### config.mk
export PLATFORM = asap7
export DESIGN_NAME = seg7_scan_driver_flat
export DESIGN_NICKNAME = d
export VERILOG_FILES = /design/src/rtl/seg7_pkg.sv /design/src/rtl/seg7_scan_driver_if.sv /design/src/rtl/seg7_decoder.sv /design/src/rtl/seg7_scan_driver.sv /design/src/flat_wrapper.sv
export SDC_FILE = /design/constraint.sdc
export NUM_CORES = 1
export LEC_CHECK = 0
export BUFFER_PORTS_ARGS = -buffer_cell BUFx2_ASAP7_75t_R
export CORE_MARGIN = 2
export CORE_UTILIZATION = 35
export CORNER = TC
export DETAILED_ROUTE_END_ITERATION = 10
export PLACE_DENSITY_LB_ADDON = 0.1
export SLEW_MARGIN = 5
export SYNTH_ARGS = -nofsm -noshare
export SYNTH_HDL_FRONTEND = slang
export SYNTH_SLANG_ARGS = --single-unit
### constraint.sdc
# times in ps, capacitances in fF
create_clock -name clk -period 420 [get_ports clk]
set_clock_uncertainty 10 [all_clocks]
set_input_delay 21 -clock clk [delete_from_list [all_inputs] [get_ports clk]]
set_output_delay 21 -clock clk [all_outputs]
set_load 1 [all_outputs]
### src/rtl/seg7_pkg.sv
// Shared types and constants for the 7-segment scan driver.
// All segment and anode values are active-low.
package seg7_pkg;

    typedef enum logic {
        GUARD  = 1'b0,
        ACTIVE = 1'b1
    } state_t;

    localparam logic [6:0] SEG_OFF  = 7'b1111111;
    localparam logic [6:0] SEG_DASH = 7'b0111111;
    localparam logic [3:0] AN_OFF   = 4'b1111;

    // Bit order is {g,f,e,d,c,b,a}; entry N is the pattern for decimal digit N.
    localparam logic [9:0][6:0] DIGIT_PAT = {
        7'b0010000,   // 9
        7'b0000000,   // 8
        7'b1111000,   // 7
        7'b0000010,   // 6
        7'b0010010,   // 5
        7'b0011001,   // 4
        7'b0110000,   // 3
        7'b0100100,   // 2
        7'b1111001,   // 1
        7'b1000000    // 0
    };

endpackage

### src/rtl/seg7_scan_driver_if.sv
// Data/display bundle between the BCD source and the scan driver.
interface seg7_scan_driver_if;
    logic [9:0] bcd_in;
    logic       load;
    logic       blank_lz;
    logic [3:0] an;
    logic [6:0] seg;
    logic       dp;
    logic       frame_done;

    modport master (output bcd_in, load, blank_lz, input an, seg, dp, frame_done);
    modport slave  (input bcd_in, load, blank_lz, output an, seg, dp, frame_done);
endinterface

### src/rtl/seg7_decoder.sv
// Combinational BCD nibble to active-low segment decode; 10..15 render as a dash.
module seg7_decoder
    import seg7_pkg::*;
(
    input  logic [3:0] digit,
    output logic [6:0] seg
);

    always_comb begin
        seg = SEG_DASH;
        if (digit <= 4'd9) seg = DIGIT_PAT[digit];
    end

endmodule

### src/rtl/seg7_scan_driver.sv
// 4-digit common-anode scan driver: guard/active slot FSM, per-slot digit latch,
// optional leading-zero blanking. All outputs are registered from next-state values.
module seg7_scan_driver
    import seg7_pkg::*;
#(
    parameter int REFRESH_DIV  = 100000,
    parameter int BLANK_CYCLES = 16
) (
    input  logic               clk,
    input  logic               rst_n,
    seg7_scan_driver_if.slave  bus
);

    localparam int CW = $clog2(REFRESH_DIV);
    localparam logic [CW-1:0] GUARD_LAST  = CW'(BLANK_CYCLES - 1);
    localparam logic [CW-1:0] ACTIVE_LAST = CW'(REFRESH_DIV - BLANK_CYCLES - 1);

    state_t        state, state_nxt;
    logic [CW-1:0] cnt, cnt_nxt;
    logic [1:0]    idx, idx_nxt;
    logic [9:0]    pending, pending_nxt;
    logic [9:0]    shown, shown_nxt;
    logic          frame_nxt;
    logic [3:0]    digit;
    logic          blanked;
    logic [6:0]    dec_seg;
    logic [3:0]    an_nxt, an_q;
    logic [6:0]    seg_nxt, seg_q;
    logic          frame_q;

    seg7_decoder u_decoder (
        .digit (digit),
        .seg   (dec_seg)
    );

    // NOTE: every signal gets a default before any branch so no path leaves it unassigned (no latches).
    always_comb begin
        state_nxt   = state;
        cnt_nxt     = cnt + 1'b1;
        idx_nxt     = idx;
        frame_nxt   = 1'b0;
        pending_nxt = bus.load ? bus.bcd_in : pending;
        shown_nxt   = shown;

        case (state)
            GUARD: begin
                if (cnt == GUARD_LAST) begin
                    state_nxt = ACTIVE;
                    cnt_nxt   = '0;
                end
            end
            ACTIVE: begin
                if (cnt == ACTIVE_LAST) begin
                    state_nxt = GUARD;
                    cnt_nxt   = '0;
                    idx_nxt   = idx + 2'd1;
                    frame_nxt = (idx == 2'd3);
                    // Taking pending_nxt gives the same-edge load bypass for free.
                    shown_nxt = pending_nxt;
                end
            end
            default: state_nxt = GUARD;
        endcase

        digit   = 4'd0;
        blanked = 1'b1;
        case (idx_nxt)
            2'd0: begin
                digit   = shown_nxt[3:0];
                blanked = 1'b0;
            end
            2'd1: begin
                digit   = shown_nxt[7:4];
                blanked = bus.blank_lz && (shown_nxt[9:4] == 6'd0);
            end
            2'd2: begin
                digit   = {2'b00, shown_nxt[9:8]};
                blanked = bus.blank_lz && (shown_nxt[9:8] == 2'd0);
            end
            default: ;
        endcase

        an_nxt  = AN_OFF;
        seg_nxt = SEG_OFF;
        if (state_nxt == ACTIVE && !blanked) begin
            an_nxt  = ~(4'b0001 << idx_nxt);
            seg_nxt = dec_seg;
        end
    end

    // NOTE: sequential state uses non-blocking assignments so all registers update together.
    always_ff @(posedge clk or negedge rst_n) begin
        if (!rst_n) begin
            state   <= GUARD;
            cnt     <= '0;
            idx     <= '0;
            pending <= '0;
            shown   <= '0;
            an_q    <= AN_OFF;
            seg_q   <= SEG_OFF;
            frame_q <= 1'b0;
        end else begin
            state   <= state_nxt;
            cnt     <= cnt_nxt;
            idx     <= idx_nxt;
            pending <= pending_nxt;
            shown   <= shown_nxt;
            an_q    <= an_nxt;
            seg_q   <= seg_nxt;
            frame_q <= frame_nxt;
        end
    end

    assign bus.an         = an_q;
    assign bus.seg        = seg_q;
    assign bus.dp         = 1'b1;
    assign bus.frame_done = frame_q;

endmodule

### src/flat_wrapper.sv
// flat-port wrapper written by rule: the top's interface ports become plain ports
module seg7_scan_driver_flat import seg7_pkg::*;
#(
    parameter int REFRESH_DIV  = 100000,
    parameter int BLANK_CYCLES = 16
)
  (clk, rst_n, bus_bcd_in, bus_load, bus_blank_lz, bus_an, bus_seg, bus_dp, bus_frame_done);
  seg7_scan_driver_if bus_i ();
  input  logic clk;
  input  logic rst_n;
  input wire logic [$bits(bus_i.bcd_in)-1:0] bus_bcd_in;
  input wire logic [$bits(bus_i.load)-1:0] bus_load;
  input wire logic [$bits(bus_i.blank_lz)-1:0] bus_blank_lz;
  output wire logic [$bits(bus_i.an)-1:0] bus_an;
  output wire logic [$bits(bus_i.seg)-1:0] bus_seg;
  output wire logic [$bits(bus_i.dp)-1:0] bus_dp;
  output wire logic [$bits(bus_i.frame_done)-1:0] bus_frame_done;
  assign bus_i.bcd_in = bus_bcd_in;
  assign bus_i.load = bus_load;
  assign bus_i.blank_lz = bus_blank_lz;
  assign bus_an = bus_i.an;
  assign bus_seg = bus_i.seg;
  assign bus_dp = bus_i.dp;
  assign bus_frame_done = bus_i.frame_done;
  seg7_scan_driver #(.REFRESH_DIV(REFRESH_DIV), .BLANK_CYCLES(BLANK_CYCLES)) u_core (.clk(clk), .rst_n(rst_n), .bus(bus_i));
endmodule
==> impl_results.html, run 1 <==
<table>
<tr><th>Metric</th><th>Value</th></tr>
<tr><th colspan="2">STA</th></tr>
<tr><td>Max Transition Viols Final</td><td>0</td></tr>
<tr><td>Total negative setup slack</td><td>0 ps</td></tr>
<tr><td>Fmax achieved</td><td>2.46 GHz</td></tr>
<tr><td>Final hold viol count</td><td>0</td></tr>
<tr><td>Slew @ Worst Pin</td><td>110 ps</td></tr>
<tr><td>Setup violators final</td><td>0</td></tr>
<tr><td>Worst setup margin</td><td>between 10 and 15 ps</td></tr>
<tr><td>Tcrit/Tclk final</td><td>a little over nine tenths</td></tr>
<tr><td>Final critical path time including I/O delays and setup</td><td>around 400 ps</td></tr>
<tr><td>Tightest slew margin relative to the limit</td><td>65.7%</td></tr>
<tr><th colspan="2">Worst hold path</th></tr>
<tr><td>Worst hold-check path type</td><td>input port to async pin</td></tr>
<tr><th colspan="2">Worst setup path</th></tr>
<tr><td>Worst R2R Setup Slack</td><td>approximately 13 ps</td></tr>
<tr><td>Delay-heaviest family, CP</td><td>simple AND/OR/NAND/NOR gates</td></tr>
<tr><td>Register-to-Register Path Depth</td><td>8</td></tr>
<tr><td>Crit path buffers/inverters</td><td>0</td></tr>
<tr><td>Arrival @ worst endpoint</td><td>approximately 430 ps</td></tr>
<tr><td>Maximum cell stage delay along the critical path</td><td>between 70 and 80 ps</td></tr>
<tr><td>Crit path max-delay cell type</td><td>DFFASRHQNx1</td></tr>
<tr><td>Critical Path Start</td><td>u_core.cnt[3]</td></tr>
<tr><td>Worst Setup EP</td><td>u_core.cnt[16]</td></tr>
<tr><td>R2R Path Start</td><td>u_core.cnt[3]</td></tr>
<tr><td>Crit Path Category</td><td>flip-flop to flip-flop</td></tr>
<tr><td>Required time worst endpoint</td><td>~450 ps</td></tr>
<tr><td>Critical Path, Cell by Cell</td><td>OR4x2 &gt; OR4x2 &gt; OR4x2 &gt; OR4x2 &gt; OR3x1 &gt; OR2x2 &gt; XNOR2x1 &gt; AOI211x1</td></tr>
<tr><td>FF-to-FF End</td><td>u_core.cnt[16]</td></tr>
<tr><td>Critical Path End Type</td><td>flip-flop</td></tr>
<tr><td>Maximum fanout along the worst path</td><td>4</td></tr>
<tr><td>Instance count on the critical path</td><td>8</td></tr>
<tr><td>Most used cell along the critical path</td><td>OR4x2</td></tr>
<tr><td>Critical path startpoint category</td><td>flip-flop</td></tr>
<tr><th colspan="2">Cells and area</th></tr>
<tr><td>Sequential cell area</td><td>19.3 µm²</td></tr>
<tr><td>Number of inserted filler cells in the final layout</td><td>between 500 and 600</td></tr>
<tr><td>Most used cells in the layout excluding fill and tap cells</td><td>57 x BUFx2, 53 x TIEHIx1, 51 x DFFASRHQNx1</td></tr>
<tr><td>Layout cell share with drive strength beyond 1</td><td>35.8%</td></tr>
<tr><td>Final design area excluding fillers</td><td>50.2 µm²</td></tr>
<tr><td>ANT cells</td><td>0</td></tr>
<tr><td>Commonest non-fill, non-tap cell in the layout</td><td>BUFx2</td></tr>
<tr><td>Area occupied by multi-input gates</td><td>roughly 18 µm²</td></tr>
<tr><td>Number of standard cells in the final layout excluding fillers</td><td>roughly 470</td></tr>
<tr><td>Area growth, synth to finish</td><td>25.4%</td></tr>
<tr><td>Post-layout nets</td><td>404</td></tr>
<tr><th colspan="2">Route</th></tr>
<tr><td>Vias post-DR</td><td>around 2700</td></tr>
<tr><td>Detailed-routing iteration count for the pre-antenna-repair pass</td><td>3</td></tr>
<tr><td>Number of remaining DRC errors</td><td>0</td></tr>
<tr><td>Initial drt markers</td><td>62</td></tr>
<tr><td>Drt wl/cell</td><td>roughly 1.7 µm</td></tr>
<tr><td>Via density</td><td>approximately 6</td></tr>
<tr><td>Post-route antenna net violation count</td><td>0</td></tr>
<tr><td>Sum of routed wire length over all layers</td><td>about 770 µm</td></tr>
<tr><th colspan="2">Job</th></tr>
<tr><td>Count of maximum capacitance violations</td><td>0</td></tr>
<tr><th colspan="2">Synth</th></tr>
<tr><td>Synthesized instance count</td><td>270</td></tr>
<tr><td>Area share of the leading cell type in the synthesized netlist</td><td>just under 50%</td></tr>
<tr><td>Syn. warnings</td><td>1</td></tr>
<tr><td>Mapped Avg Cell Area</td><td>between 0.1 and 0.15 µm²</td></tr>
<tr><td>Proportion of register bits with asynchronous set or reset after synthesis</td><td>100%</td></tr>
<tr><td>Number of distinct standard cells referenced by the synthesized netlist</td><td>31</td></tr>
<tr><td>Top area cells in the synthesized netlist</td><td>DFFASRHQNx1 48%, NAND2x1 5.5%, AND2x2 3.9%</td></tr>
<tr><td>Total of flip-flops plus latches after synthesis</td><td>51</td></tr>
<tr><td>Sequential element share of the synthesized area</td><td>between 40% and 50%</td></tr>
<tr><td>Largest area contributor in the netlist</td><td>DFFASRHQNx1</td></tr>
<tr><td>Most used flip-flop cell after synthesis</td><td>DFFASRHQNx1</td></tr>
<tr><td>Post-Syn Area</td><td>40.0 µm²</td></tr>
<tr><th colspan="2">Clock network</th></tr>
<tr><td>TritonCTS Buffers</td><td>5</td></tr>
<tr><td>Root buf cell</td><td>BUFx2</td></tr>
<tr><td>Depth of the CTS H-tree</td><td>2</td></tr>
<tr><td>Clock latency reported for the late side of the worst-skew pair</td><td>about 58 ps</td></tr>
<tr><td>Clk pin slew, worst setup/hold paths</td><td>approximately 42 ps</td></tr>
<tr><td>Clock Path Buffers</td><td>2</td></tr>
<tr><td>Clock sink count</td><td>just over 50</td></tr>
<tr><td>TritonCTS clock tree</td><td>built</td></tr>
<tr><th colspan="2">Power</th></tr>
<tr><td>Cell area power density</td><td>roughly 3900 nW/µm²</td></tr>
<tr><td>Static leakage</td><td>41.0 nW</td></tr>
<tr><td>IR Drop Worst-Case VDD</td><td>roughly 0.0016 V</td></tr>
<tr><th colspan="2">GRT</th></tr>
<tr><td>Total congestion overflow after global routing</td><td>0</td></tr>
<tr><td>Number of global-route vias before repair</td><td>between 2000 and 3000</td></tr>
<tr><td>All-Layer GR Usage</td><td>approximately 4.5%</td></tr>
<tr><td>Maximum number of pins on one net before global-route repair</td><td>34</td></tr>
<tr><td>Global-route wire length before repair</td><td>1.25 mm</td></tr>
<tr><th colspan="2">Floorplanning</th></tr>
<tr><td>Number of rows created at floorplan</td><td>38</td></tr>
<tr><td>Total core area</td><td>approximately 110 µm²</td></tr>
<tr><td>Die Area</td><td>approximately 220 µm²</td></tr>
<tr><td>Floorplan die height</td><td>14.7 µm</td></tr>
<tr><td>IO Pins</td><td>27</td></tr>
<tr><td>X dimension of the die</td><td>~15 µm</td></tr>
<tr><td>Starting utilization of the core area</td><td>a little under two fifths</td></tr>
<tr><th colspan="2">Placed design</th></tr>
<tr><td>Dpl hpwl</td><td>between 600 and 700 µm</td></tr>
<tr><td>Total placed cells including tap cells</td><td>around 430</td></tr>
<tr><td>Worst-case setup slack after placement</td><td>roughly 3.5 ps</td></tr>
<tr><td>Placed Instance Area</td><td>47.1 µm²</td></tr>
<tr><td>Weighted congestion at the end of routability-driven global placement</td><td>0.528</td></tr>
<tr><td>Buffers on Ports</td><td>24</td></tr>
<tr><th colspan="2">Run status</th></tr>
<tr><td>Outcome</td><td>finished, final reports clean</td></tr>
</table>
[area by class of cell]
type                       instances  share of cell area [%]
sequential                        51                    38.5
multi-input combinational        177                    36.7
timing repair buffer              75                    11.8
tie                               53                    4.62
tap                               76                    4.42
inverter                          27                    2.35
clock buffer                       8                    1.57
[through the flow]
step / util (%) / power (mW) / hold slack (ps)
2_1_floorplan: - / 0.114 / -15.7
3_3_place_gp: 43.3 / 0.120 / 29.7
3_5_place_dp: 43.3 / 0.120 / 30.0
4_1_cts: 45.8 / 0.198 / 0.0992
5_1_grt: 46.2 / 0.203 / 1.17
6_report: 46.2 / 0.195 / 3.43
[per-layer routing]
layer / global-route usage, % / vias to the layer above / routed length [µm]
M6: 0 / 0 / 0
M7: 0 / - / 0
M5: 1.39 / 0 / 27
M4: 1.29 / 22 / 33
M2: 9.48 / 1542 / 303
M1: - / 1102 / -
M3: 9.58 / 78 / 409
[state kept, by name (all words and copies together), names as in the netlist]
signal	count
u_core.bus.an	3
u_core.bus.frame_done	1
u_core.cnt	17
u_core.idx	2
u_core.state	1
u_core.shown	10
u_core.bus.seg	7
u_core.pending	10
[cells in the mapped netlist (4+ instances only)]
master	number
OR3x1	8
NOR2x1	14
DFFASRHQNx1	51
INVx1	27
AOI21x1	13
OR4x2	4
OA21x2	11
AO21x1	15
AND5x1	6
OAI21x1	6
NAND2x1	25
OR2x2	11
XOR2x2	6
AND3x1	7
AND4x1	10
AND2x2	18
BUFx2	13
[worst min-delay path by stage]
stage                       start                 to  cells after the start
floorplan                   rst_n   u_core.bus.an[0]                      0
global placement            rst_n    u_core.shown[4]                      1
detailed placement          rst_n    u_core.shown[4]                      1
CTS                 bus_bcd_in[3]  u_core.pending[3]                      4
global route        bus_bcd_in[2]  u_core.pending[2]                      4
finish                      rst_n    u_core.shown[7]                      4
[power by group]
part,switching [mW],internal (mW),total (mW)
clock network,0.0430,0.0304,0.0734
logic,0.0130,0.00908,0.0222
registers,0.00104,0.0979,0.0989
total,0.0571,0.137,0.195
[worst register-to-register path: stages, from the launching register on]
cell and delay (ps):
DFFASRHQNx1 73, OR4x2 56, OR4x2 54, OR4x2 45
OR4x2 47, OR3x1 37, OR2x2 30, XNOR2x1 22
AOI211x1 15
[what timing repair did]
item                                   in CTS  in global routing
endpoints found under the hold margin      34                  2
resized for setup                           0                  0
setup buffers                               1                  3
pin swaps                                   0                  1
hold buffers                               25                  2
setup endpoints to repair                   1                  1
[cell families (layout without fill, tap and decap cells)]
group / after synthesis / in the layout / synth area share, %
XOR/XNOR: 10 / 10 / 4.05
other: 1 / 53 / 0.109
AND/OR/NAND/NOR: 109 / 109 / 25.5
AO/OA/AOI/OAI: 58 / 58 / 16.4
flip-flops: 51 / 51 / 48.3
buffers and inverters: 41 / 110 / 5.54
(Power assumes the default switching activity.)
==> run 2: changes to the inputs <==
- CORE_MARGIN: 2 -> 1
==> run 2 against run 1 <==
Against the previous run: hold slack improved by 2.0 ps; combinational power barely moved; cell count up 0.21%; wire length is 0.26% lower; sequential power is 0.4% higher; core utilization is 1.3 points lower; design area is 0.32% higher; critical path depth did not move; clock-buffer cell count fell by 1; global-route usage is 1.7 points higher; critical path type unchanged; largest cell class unchanged.
==> impl_results.html, run 2 (same netlist as run 1, synthesis figures left out) <==
<table>
<tr><th>Metric</th><th>Value</th></tr>
<tr><th colspan="2">Worst setup path</th></tr>
<tr><td>Crit path max-delay cell type</td><td>DFFASRHQNx1</td></tr>
<tr><td>Critical path startpoint category</td><td>flip-flop</td></tr>
<tr><td>Arrival @ worst endpoint</td><td>about 440 ps</td></tr>
<tr><td>Most used cell along the critical path</td><td>OR4x2</td></tr>
<tr><td>Crit Path Category</td><td>flip-flop to flip-flop</td></tr>
<tr><td>Maximum fanout along the worst path</td><td>5</td></tr>
<tr><td>Critical Path End Type</td><td>flip-flop</td></tr>
<tr><td>Required time worst endpoint</td><td>between 400 and 500 ps</td></tr>
<tr><td>Maximum cell stage delay along the critical path</td><td>~80 ps</td></tr>
<tr><td>Critical Path, Cell by Cell</td><td>OR4x2 &gt; OR4x2 &gt; OR4x2 &gt; OR4x2 &gt; OR3x1 &gt; OR2x2 &gt; XNOR2x1 &gt; AOI211x1</td></tr>
<tr><th colspan="2">GRT</th></tr>
<tr><td>GR M3 Demand/Resource</td><td>a little under an eighth</td></tr>
<tr><td>GR Layer Usage M4</td><td>under 10%</td></tr>
<tr><td>All-Layer GR Usage</td><td>~6.2%</td></tr>
<tr><td>Number of global-route vias before repair</td><td>~2600</td></tr>
<tr><td>Maximum number of pins on one net before global-route repair</td><td>29</td></tr>
<tr><td>Global-route wire length before repair</td><td>1.28 mm</td></tr>
<tr><td>Total congestion overflow after global routing</td><td>0</td></tr>
<tr><td>M2 usage in global routing</td><td>15.3%</td></tr>
<tr><td>Layer with the highest usage after global routing</td><td>M2</td></tr>
<tr><th colspan="2">Power</th></tr>
<tr><td>Power share of the sequential group</td><td>a little under half</td></tr>
<tr><td>Clock share of power</td><td>between 40% and 50%</td></tr>
<tr><td>Static leakage</td><td>~41 nW</td></tr>
<tr><td>Share of total power in combinational logic</td><td>between 10% and 20%</td></tr>
<tr><td>Pint</td><td>between 0.1 and 0.15 mW</td></tr>
<tr><td>Cell area power density</td><td>approximately 4100 nW/µm²</td></tr>
<tr><td>IR Drop Worst-Case VDD</td><td>about 0.0017 V</td></tr>
<tr><td>Power spent charging and discharging nets</td><td>between 0.06 and 0.07 mW</td></tr>
<tr><td>Sw Share</td><td>between 20% and 30%</td></tr>
<tr><th colspan="2">Floorplanning</th></tr>
<tr><td>Number of rows created at floorplan</td><td>39</td></tr>
<tr><td>Starting utilization of the core area</td><td>between 30% and 40%</td></tr>
<tr><td>IO Pins</td><td>27</td></tr>
<tr><td>Floorplan die height</td><td>about 13 µm</td></tr>
<tr><td>Die Area</td><td>between 150 and 200 µm²</td></tr>
<tr><td>X dimension of the die</td><td>between 10 and 15 µm</td></tr>
<tr><td>Total core area</td><td>around 110 µm²</td></tr>
<tr><th colspan="2">Worst hold path</th></tr>
<tr><td>Worst hold-check path type</td><td>input port to flip-flop</td></tr>
<tr><th colspan="2">STA</th></tr>
<tr><td>Fmax achieved</td><td>2.46 GHz</td></tr>
<tr><td>Max Transition Viols Final</td><td>0</td></tr>
<tr><td>Tcrit/Tclk final</td><td>between 90 and 100%</td></tr>
<tr><td>Final hold viol count</td><td>0</td></tr>
<tr><td>Total negative setup slack</td><td>0 ps</td></tr>
<tr><td>Tightest slew margin relative to the limit</td><td>about 70%</td></tr>
<tr><td>Worst setup margin</td><td>between 10 and 15 ps</td></tr>
<tr><td>Setup repair after global routing missed its margin</td><td>false</td></tr>
<tr><td>Slew @ Worst Pin</td><td>roughly 90 ps</td></tr>
<tr><td>Final critical path time including I/O delays and setup</td><td>407 ps</td></tr>
<tr><td>Setup violators final</td><td>0</td></tr>
<tr><th colspan="2">Cells and area</th></tr>
<tr><td>Post-layout nets</td><td>around 400</td></tr>
<tr><td>Layout cell share with drive strength beyond 1</td><td>between 30 and 40%</td></tr>
<tr><td>Final design area excluding fillers</td><td>a little over 50 µm²</td></tr>
<tr><td>Commonest non-fill, non-tap cell in the layout</td><td>TIEHIx1</td></tr>
<tr><td>Flip-flop count of the largest register after layout</td><td>17</td></tr>
<tr><td>Sequential cell area</td><td>just under 20 µm²</td></tr>
<tr><td>Utilization after layout</td><td>44.9%</td></tr>
<tr><td>Most flops, register</td><td>u_core.cnt</td></tr>
<tr><td>ANT cells</td><td>0</td></tr>
<tr><td>Area growth, synth to finish</td><td>25.8%</td></tr>
<tr><td>Area occupied by multi-input gates</td><td>about 18 µm²</td></tr>
<tr><td>Number of inserted filler cells in the final layout</td><td>between 600 and 700</td></tr>
<tr><td>Most used cells in the layout excluding fill and tap cells</td><td>53 x TIEHIx1, 51 x DFFASRHQNx1, 50 x BUFx2</td></tr>
<tr><td>Registers with the most flip-flops</td><td>u_core.cnt (17), u_core.pending (10), u_core.shown (10)</td></tr>
<tr><th colspan="2">Clock network</th></tr>
<tr><td>Clock Path Buffers</td><td>2</td></tr>
<tr><td>TritonCTS Buffers</td><td>5</td></tr>
<tr><td>Clock sink count</td><td>approximately 50</td></tr>
<tr><td>TritonCTS clock tree</td><td>built</td></tr>
<tr><td>Root buf cell</td><td>BUFx4</td></tr>
<tr><td>Clock latency reported for the late side of the worst-skew pair</td><td>about 59 ps</td></tr>
<tr><td>Depth of the CTS H-tree</td><td>2</td></tr>
<tr><td>Clk pin slew, worst setup/hold paths</td><td>between 20 and 30 ps</td></tr>
<tr><th colspan="2">Route</th></tr>
<tr><td>Number of remaining DRC errors</td><td>0</td></tr>
<tr><td>Initial drt markers</td><td>about 60</td></tr>
<tr><td>Sum of routed wire length over all layers</td><td>about 770 µm</td></tr>
<tr><td>M2 layer wirelength in the final routing</td><td>around 350 µm</td></tr>
<tr><td>Routed length on M3</td><td>363 µm</td></tr>
<tr><td>Via density</td><td>about 5.8</td></tr>
<tr><td>Post-route antenna net violation count</td><td>0</td></tr>
<tr><td>Drt wl/cell</td><td>approximately 1.6 µm</td></tr>
<tr><td>M4 WL</td><td>~44 µm</td></tr>
<tr><td>Vias post-DR</td><td>roughly 2700</td></tr>
<tr><td>Detailed-routing iteration count for the pre-antenna-repair pass</td><td>4</td></tr>
<tr><th colspan="2">Run status</th></tr>
<tr><td>Outcome</td><td>finished, final reports clean</td></tr>
<tr><th colspan="2">Placed design</th></tr>
<tr><td>Placed Instance Area</td><td>~47 µm²</td></tr>
<tr><td>Weighted congestion at the end of routability-driven global placement</td><td>0.531</td></tr>
<tr><td>Dpl hpwl</td><td>590 µm</td></tr>
<tr><td>Buffers on Ports</td><td>24</td></tr>
<tr><td>Worst-case setup slack after placement</td><td>a little under 10 ps</td></tr>
<tr><th colspan="2">Job</th></tr>
<tr><td>Count of maximum capacitance violations</td><td>0</td></tr>
</table>
run 2: changes by cell type in the layout (fill, tap and decap cells not counted), sizes merged:
cell and delta:
BUF -2, INV +1
run 2: area by class of cell:
class,instances,share of cell area [%]
clock inverters,1,0.145
clock buffers,7,1.77
repair buffers,74,11.6
flip-flops and latches,51,38.4
tie cells,53,4.61
well taps,78,4.52
multi-input cells,177,36.6
inverters,27,2.35
run 2: routing by layer:
layer / vias to the layer above / share of wire [%]
M7: - / 0
M6: 0 / 0
M5: 0 / 2.2
M4: 15 / 5.7
M3: 88 / 47
M2: 1530 / 45
M1: 1100 / -
run 2: per-stage QoR:
stage | total power, mW | hold slack (ps) | cells
5_1_grt | 0.217 | 4.16 | 468
4_1_cts | 0.211 | 2.60 | 468
3_5_place_dp | 0.120 | 33.8 | 434
3_3_place_gp | 0.120 | 33.6 | 434
6_report | 0.208 | 5.47 | 468
2_1_floorplan | 0.114 | -15.7 | 322
run 2: path summary, 6_finish.rpt:
path / from / cells past startpoint / slack [ps] / end
setup / recovery: u_core.cnt[0] / 8 / 13 / u_core.cnt[16]
hold / removal: bus_bcd_in[0] / 5 / 5 / u_core.pending[0]
setup reg to reg: u_core.cnt[0] / 8 / 13 / u_core.cnt[16]
hold reg to reg: u_core.shown[7] / 1 / 50 / u_core.shown[7]
max in group asynchronous: rst_n / 5 / 311 / u_core.cnt[5]
min in group asynchronous: rst_n / 4 / 9 / u_core.bus.seg[1]
run 2: power groups by stage:
stage               clock network [mW]  registers, mW  logic [mW]
finish                          0.0870         0.0993      0.0220
CTS                             0.0894         0.0993      0.0221
global placement                     0          0.103      0.0177
global route                    0.0937         0.0994      0.0236
floorplan                            0          0.103      0.0117
detailed placement                   0          0.103      0.0177
run 2: worst max-delay path: cells and delay by family (launching register included):
kind | cells | cell delay, ps
simple gates | 6 | 262
flops | 1 | 81
xor+xnor | 1 | 21
compound gates | 1 | 14
run 2: what timing repair did:
| action | 4_1_cts | 5_1_grt |
|---|---|---|
| gates resized for setup | 0 | 0 |
| hold buffers | 26 | 0 |
| setup buffers | 0 | 0 |
| endpoints found under the hold margin | 37 | 0 |
